$ cat config.mk
export PLATFORM = asap7
export DESIGN_NAME = hit_stop_ctrl
export DESIGN_NICKNAME = d
export VERILOG_FILES = /design/src/rtl/hit_stop_ctrl.sv
export SDC_FILE = /design/constraint.sdc
export NUM_CORES = 1
export LEC_CHECK = 0
export BUFFER_PORTS_ARGS = -buffer_cell BUFx3_ASAP7_75t_R
export CELL_PAD_IN_SITES_DETAIL_PLACEMENT = 1
export CELL_PAD_IN_SITES_GLOBAL_PLACEMENT = 1
export CORE_UTILIZATION = 25
export CORNER = BC
export CTS_CLUSTER_SIZE = 30
export DETAILED_ROUTE_END_ITERATION = 10
export PLACE_DENSITY_LB_ADDON = 0.3
export SLEW_MARGIN = 20
export SYNTH_ARGS = -nofsm -noshare
export SYNTH_HDL_FRONTEND = slang
export SYNTH_SLANG_ARGS = --single-unit
$ cat constraint.sdc
# times in ps, capacitances in fF
create_clock -name clk -period 170 [get_ports clk]
set_input_delay 17 -clock clk [delete_from_list [all_inputs] [get_ports clk]]
set_output_delay 17 -clock clk [all_outputs]
set_load 5 [all_outputs]
$ cat src/rtl/hit_stop_ctrl.sv
`default_nettype none
// ============================================================================
// Module      : hit_stop_ctrl
// Description : Collision detector and hit-stop sequencer for the goose game.
//               Latches goose/bean overlap during a frame, commits at most one
//               hit per frame boundary, freezes obstacles for a fixed number
//               of frames, then respawns them or holds game-over until a
//               restart button edge.
// Revision    : 1.0 - initial release
// ============================================================================
module hit_stop_ctrl #(
    parameter int HSTOP_FRAMES = 30,
    parameter int LIVES        = 3
) (
    input  logic       clk,
    input  logic       reset,
    input  logic       pix_tick,
    input  logic       frame_tick,
    input  logic       video_on,
    input  logic       goose,
    input  logic       bean,
    input  logic       restart_btn,
    output logic       check_hit,
    output logic       obj_reset,
    output logic       game_over,
    output logic [1:0] lives,
    output logic       flash
);

    typedef enum logic [1:0] {
        ST_RUN     = 2'd0,
        ST_HSTOP   = 2'd1,
        ST_RESPAWN = 2'd2,
        ST_OVER    = 2'd3
    } state_t;

    // Counter runs HSTOP_FRAMES-1 down to 0, expiring on the tick seen at 0.
    localparam logic [7:0] c_cnt_load = 8'(HSTOP_FRAMES - 1);
    localparam logic [1:0] c_lives    = 2'(LIVES);

    state_t     state_q, state_d;
    logic [1:0] lives_q, lives_d;
    logic [7:0] cnt_q, cnt_d;
    logic       latch_q, latch_d;
    logic       restart_prev_q;
    logic       check_hit_q, check_hit_d;
    logic       obj_reset_q, obj_reset_d;
    logic       game_over_q, game_over_d;
    logic       flash_q, flash_d;

    logic       w_ovl;
    logic       w_restart_rise;

    assign w_ovl          = pix_tick & video_on & goose & bean;
    assign w_restart_rise = restart_btn & ~restart_prev_q;

    // Next-state, counter, lives and output decode from the upcoming state.
    always_comb begin
        state_d = state_q;
        lives_d = lives_q;
        cnt_d   = cnt_q;
        latch_d = 1'b0;
        case (state_q)
            ST_RUN: begin
                if (frame_tick) begin
                    // Current-cycle overlap counts, so a hit on the boundary pixel is not lost.
                    if (latch_q | w_ovl) begin
                        lives_d = lives_q - 2'd1;
                        cnt_d   = c_cnt_load;
                        state_d = ST_HSTOP;
                    end
                end else begin
                    latch_d = latch_q | w_ovl;
                end
            end
            ST_HSTOP: begin
                if (frame_tick) begin
                    if (cnt_q == 8'd0) begin
                        state_d = (lives_q == 2'd0) ? ST_OVER : ST_RESPAWN;
                    end else begin
                        cnt_d = cnt_q - 8'd1;
                    end
                end
            end
            ST_RESPAWN: begin
                state_d = ST_RUN;
            end
            ST_OVER: begin
                if (w_restart_rise) begin
                    lives_d = c_lives;
                    state_d = ST_RESPAWN;
                end
            end
            default: begin
                state_d = ST_RUN;
            end
        endcase

        check_hit_d = (state_d != ST_RUN);
        obj_reset_d = (state_d == ST_RESPAWN);
        game_over_d = (state_d == ST_OVER);
        flash_d     = (state_d == ST_HSTOP) & cnt_d[2];
    end

    // State and registered outputs; active-low synchronous reset wins over everything.
    always_ff @(posedge clk) begin
        if (!reset) begin
            state_q        <= ST_RUN;
            lives_q        <= c_lives;
            cnt_q          <= 8'd0;
            latch_q        <= 1'b0;
            restart_prev_q <= 1'b0;
            check_hit_q    <= 1'b0;
            obj_reset_q    <= 1'b0;
            game_over_q    <= 1'b0;
            flash_q        <= 1'b0;
        end else begin
            state_q        <= state_d;
            lives_q        <= lives_d;
            cnt_q          <= cnt_d;
            latch_q        <= latch_d;
            restart_prev_q <= restart_btn;
            check_hit_q    <= check_hit_d;
            obj_reset_q    <= obj_reset_d;
            game_over_q    <= game_over_d;
            flash_q        <= flash_d;
        end
    end

    assign check_hit = check_hit_q;
    assign obj_reset = obj_reset_q;
    assign game_over = game_over_q;
    assign lives     = lives_q;
    assign flash     = flash_q;

endmodule
`default_nettype wire

==> results by group, run 1 <==
Detailed routing
  – Post-DR wirelength/cell: 1.52 um
  – Routed vias: 970
  – Drt first pass iters: 2
  – Iteration-0 DRC Markers: 16
  – M2 WL: 122 um
  – Vias per inst: 5.45
  – Post-route ant nets: 0
  – Residual DRC: 0
  – Routed wire length: between 200 and 300 um
  – Routed M3 length: ~130 um
  – M4 routed WL: about 16 um

Worst setup path
  – Critical Path Fanout Max: 5
  – WP data required: a little under 200 ps
  – Startpoint Class: flip-flop
  – Crit path DAT: 189 ps
  – Worst r2r src: cnt_q[3]
  – R2r worst-path depth: 4
  – Worst reg-to-reg setup slack: about 8.9 ps
  – Crit end category: flip-flop
  – Capturing point of the worst reg2reg path: cnt_q[6]
  – Worst Path Class, Setup: flip-flop to flip-flop

Pwr
  – Leak Pwr: 11.6 nW
  – Total power: between 0.3 and 0.4 mW
  – Cell Pwr Density: between 15,000 and 20,000 mW/mm^2
  – Maximum vdd drop: approximately 0.0032 V

Synth
  – Yosys cell types: 27
  – Largest area contributor in the netlist: DFFHQNx1
  – Netlist Area Pre-Place: 14.1 sq um
  – Top-area cell type share of the netlist area: 0.373
  – Post-synth ARST share: 0
  – Synth warn: 1
  – Sequential fraction of the synthesis area: 0.373
  – Top cells by count, synth: DFFHQNx1 (18), INVx1 (10), AND4x1 (7), OA21x2 (7)
  – Syn Nets: 110
  – Post-Syn Area per Cell: 0.138 sq um
  – FF+latch count, synth: 18
  – Main synth FF type: DFFHQNx1
  – Synth area leaders: DFFHQNx1 (37%), AND5x2 (6.2%), AND4x1 (5.1%)
  – Top-count cell post-synth: DFFHQNx1
  – Syn Inst Count: 102

Clocking
  – CTS tree: built
  – Postcts setup bufs: 0
  – Total CTS buffers: 3
  – Worst skew pair latency: 34 ps
  – Clock sink count: 18
  – H-tree Lvls: 1
  – Root buf cell: BUFx2
  – Worst-path clk slew: between 20 and 25 ps
  – Cts repair resizes: 0
  – CTS max path bufs: 2

Global route
  – Remaining global-route overflow: 0
  – First-pass GRT wire length: 459 um
  – GR Layer Usage M3: 0.0784
  – Number of global-route vias before repair: slightly above 1,000
  – Largest net degree at the start of global routing: 14
  – Layer with the highest usage: M2
  – GRT Resource Usage Total: 0.0405
  – M2 Track Usage GR: 0.0888
  – GR M4 Demand/Resource: 0.0175

STA
  – Worst Hold Margin: 3.29 ps
  – RSZ-0062 raised after global routing: no
  – Sum Neg Setup Slack: 0 ps
  – Setup ws final: 8.94 ps
  – Final setup fails: 0
  – Max Clk Rate: 6.21 GHz
  – Max-slew violation count: 0
  – Final hold vios: 0
  – Clock period minus worst slack: approximately 160 ps
  – Final period util: 0.947
  – Slew HR: 0.863
  – Worst slew pin tran: 43.9 ps
  – Clock skew: 2.83 ps

Worst hold path
  – Hold path depth: 2
  – Hold Path End: flash
  – HP Start: reset
  – Hold/Removal Path Class: input pin to flip-flop

Final layout
  – Diodes inserted: 0
  – Final Instance Area: ~18 sq um
  – Post-Layout Cell Count: 178
  – Share of layout cells above drive strength 1: 0.427
  – Total Nets Final: 133
  – Layout area overhead: 24.6%
  – Fin util: 0.322

Placed design
  – Post-Place Cells: 173
  – Pre-CTS setup slack: 5.59 ps
  – Placed inst area: 17.1 sq um
  – Port Buffers: 13
  – Hpwl dp: 211 um
  – Final GP Congestion: approximately 0.52

Die
  – Die ar.: between 90 and 100 sq um
  – Initial Util: 0.259
  – FP Rows: 27
  – Die Span X: between 9 and 10 um
  – Core area: ~54 sq um
  – IO Count: 14
  – Die Span Y: about 9.5 um

Job
  – Max Cap Viol: 0

Outcome
  – Status: finished clean
-- registers in the layout, summed over array words and instances, names as in the netlist --
signal	count
cnt_q	8
latch_q	1
state_q	2
lives	2
game_over	1
check_hit	1
flash	1
restart_prev_q	1
obj_reset	1
-- final cells by class --
type | count | area (sq um)
flip-flops and latches | 18 | 5.25
multi-input cells | 68 | 7.80
fillers | 312 | 36.8
well taps | 54 | 1.57
inverters | 11 | 0.496
clock buffers | 4 | 0.335
repair buffers | 23 | 2.06
-- kinds of logic (layout without fill, tap and decap cells) --
group                     after synthesis  count (layout)  share of synthesized area
and+or+nand+nor                        42              42                      0.332
DFF                                    18              18                      0.373
AOI/OAI and AO/OA                      25              25                      0.212
buffers and inverters                  16              38                     0.0716
xor gates and xnor gates                1               1                     0.0114
-- per-layer routing --
layer  share of wire  vias to the layer above
M7                 0                        -
M6                 0                        0
M5             0.022                        0
M4             0.059                        8
M3              0.46                       31
M2              0.45                      526
M1                 -                      405
-- how the worst max path moves through the flow --
| stage | endpoint | slack [ps] | startpoint | cells after the start |
|---|---|---|---|---|
| after floorplan | cnt_q[6] | 4 | cnt_q[1] | 4 |
| after global placement | cnt_q[6] | 7 | cnt_q[3] | 4 |
| after detailed placement | cnt_q[6] | 6 | cnt_q[3] | 4 |
| after CTS | cnt_q[6] | 9 | cnt_q[3] | 4 |
| after global routing | cnt_q[6] | 7 | cnt_q[0] | 4 |
| final | cnt_q[6] | 9 | cnt_q[3] | 4 |
-- worst max-delay path, cell delays in order, from the launching register on --
cell	delay (ps)
DFFHQNx1	48
AND4x1	28
AND5x2	36
AND5x2	30
AO21x2	13
-- power by group --
group / switching (mW) / internal [mW]
registers: 0.00340 / 0.164
logic: 0.0281 / 0.0233
clock network: 0.0525 / 0.0381
-- what timing repair did --
action | CTS | global route
endpoints found under the hold margin | 1 | 0
endpoints found under the setup margin | 0 | 0
hold buffers | 1 | 0
-- layout by cell type (no fill, tap or decap), types with 2 or more instances in the layout --
cell	n
NAND3x1	2
AND5x2	3
OA31x2	2
BUFx2	4
OA211x2	2
INVx1	10
AOI21x1	5
AND2x2	5
BUFx3	21
AOI211x1	2
OA21x2	7
NAND2x1	6
NOR2x1	4
AO21x1	5
OR3x1	5
AND4x2	2
AND3x1	6
DFFHQNx1	18
AND4x1	7
Power figures use the tool's default switching activity.
==> run 2: changes to the inputs <==
--- a/config.mk
+++ b/config.mk
@@ -8,7 +8,7 @@
 export BUFFER_PORTS_ARGS = -buffer_cell BUFx3_ASAP7_75t_R
 export CELL_PAD_IN_SITES_DETAIL_PLACEMENT = 1
 export CELL_PAD_IN_SITES_GLOBAL_PLACEMENT = 1
-export CORE_UTILIZATION = 25
+export CORE_UTILIZATION = 30
 export CORNER = BC
 export CTS_CLUSTER_SIZE = 30
 export DETAILED_ROUTE_END_ITERATION = 10
==> run 2 against run 1 <==
Effect of this change:
- via count is 2.4% lower
- count of clock-buffer cells in the layout stayed put
- register-to-register slack hardly changed
- design area is 0.67% lower
- sequential cell count stayed put
- clock skew is 0.33 ps lower
- non-clock buffer count stayed put
- power hardly changed
- routed wire length is 5.2% lower
- combinational power hardly changed
- sequential share of layout area is 0.20 points higher
- sequential power hardly changed
- largest cell class unchanged
==> results by group, run 2 (synthesis gave the netlist of run 1 again) <==
Worst setup path
  – Crit path DAT: around 190 ps
  – Critical Path Fanout Max: 5
  – WP data required: 197 ps
  – Crit end category: flip-flop
  – Worst Path Class, Setup: flip-flop to flip-flop
  – Startpoint Class: flip-flop

STA
  – Sum Neg Setup Slack: 0 ps
  – Max Clk Rate: slightly above 6 GHz
  – Clock skew: roughly 2.5 ps
  – RSZ-0062 raised after global routing: no
  – Clock period minus worst slack: 161 ps
  – Worst slew pin tran: 44.2 ps
  – Final setup fails: 0
  – Max-slew violation count: 0
  – Final hold vios: 0
  – Final period util: 0.945
  – Slew HR: 0.862

Global route
  – First-pass GRT wire length: 426 um
  – GRT Resource Usage Total: 0.0441
  – Largest net degree at the start of global routing: 14
  – Remaining global-route overflow: 0
  – Number of global-route vias before repair: 971

Job
  – Max Cap Viol: 0

Final layout
  – Share of layout cells above drive strength 1: 0.427
  – Commonest non-fill, non-tap cells in the layout: BUFx3 (21), DFFHQNx1 (18), INVx1 (10)
  – Most common cell after layout, fill and taps aside: BUFx3
  – Total Nets Final: 133
  – Filler Cells Inserted: between 200 and 300
  – Diodes inserted: 0
  – Layout area overhead: 23.8%
  – Max FFs per register: 8
  – Biggest register: cnt_q

Clocking
  – CTS max path bufs: 2
  – CTS tree: built
  – Worst skew pair latency: 34 ps
  – Worst-path clk slew: 24 ps
  – Total CTS buffers: 3
  – Clock sink count: 18
  – Root buf cell: BUFx2
  – H-tree Lvls: 1

Die
  – FP Rows: 25
  – Core area: roughly 46 sq um
  – IO Count: 14
  – Die ar.: between 70 and 80 sq um
  – Die Span X: 8.84 um
  – Die Span Y: 8.84 um
  – Initial Util: 0.306

Detailed routing
  – Residual DRC: 0
  – Routed wire length: around 260 um
  – Drt first pass iters: 3
  – Post-route ant nets: 0
  – Routed vias: 947
  – Iteration-0 DRC Markers: 7
  – Post-DR wirelength/cell: about 1.5 um
  – Vias per inst: 5.44

Placed design
  – Hpwl dp: 200 um
  – Final GP Congestion: 0.480
  – Port Buffers: 13

Pwr
  – Leak Pwr: ~12 nW
  – Maximum vdd drop: 0.00312 V
  – Total power: 0.310 mW
  – Cell Pwr Density: 17,800 mW/mm^2

Worst hold path
  – Hold/Removal Path Class: input pin to flip-flop

Outcome
  – Status: finished clean
## run 2: cell counts in the layout (fill, tap and decap cells not counted)
Identical to the previous run, type by type.
## run 2: path summary, 6_finish.rpt
check                                end  slack [ps]  cells past startpoint  startpoint
worst min register to register   latch_q          45                      1  state_q[0]
worst max-delay path            cnt_q[6]           9                      4    cnt_q[3]
worst max register to register  cnt_q[6]           9                      4    cnt_q[3]
worst min-delay path            cnt_q[2]           2                      2       reset
## run 2: routing by layer
metal  global-route usage  routed length, um
M5                 0.0106                  6
M6                      0                  0
M2                 0.0944                118
M4                 0.0208                 15
M7                      0                  0
M3                 0.0873                118
## run 2: power breakdown
part           switching [mW]  internal [mW]  leakage [nW]
Sequential            0.00323          0.164          2.89
Clock                  0.0531         0.0381         0.217
Combinational          0.0278         0.0233          8.49
Total                  0.0842          0.225          11.6
## run 2: critical path, cell delays in order, from the launching register on
cell	delay, ps
DFFHQNx1	48
AND4x1	28
AND5x2	36
AND5x2	30
AO21x2	12
## run 2: repair_timing
action	in CTS	in global routing
hold buffers	1	0
resized for setup	0	0
endpoints found under the hold margin	1	0
setup buffers	0	0
## run 2: layout make-up
cell class              count  area (sq um)  area share
clock buffers               4         0.335      0.0193
repair buffers             23          2.06       0.118
multi-input cells          68          7.80       0.448
flip-flops and latches     18          5.25       0.302
well taps                  50          1.46      0.0838
inverters                  11         0.496      0.0285
## run 2: per-stage QoR
stage / setup WS (ps) / hold WS [ps] / cells / instance area [sq um] / util
final: 9.28 / 2.10 / 174 / 17.4 / 0.379
after global routing: 6.85 / 2.47 / 174 / 17.4 / 0.379
after CTS: 9.33 / 1.90 / 174 / 17.4 / 0.379
after detailed placement: 6.56 / 33.2 / 169 / 17.0 / 0.370
after global placement: 7.73 / 33.1 / 169 / 17.0 / 0.370
after floorplan: 3.61 / 20.0 / 102 / 14.1 / -
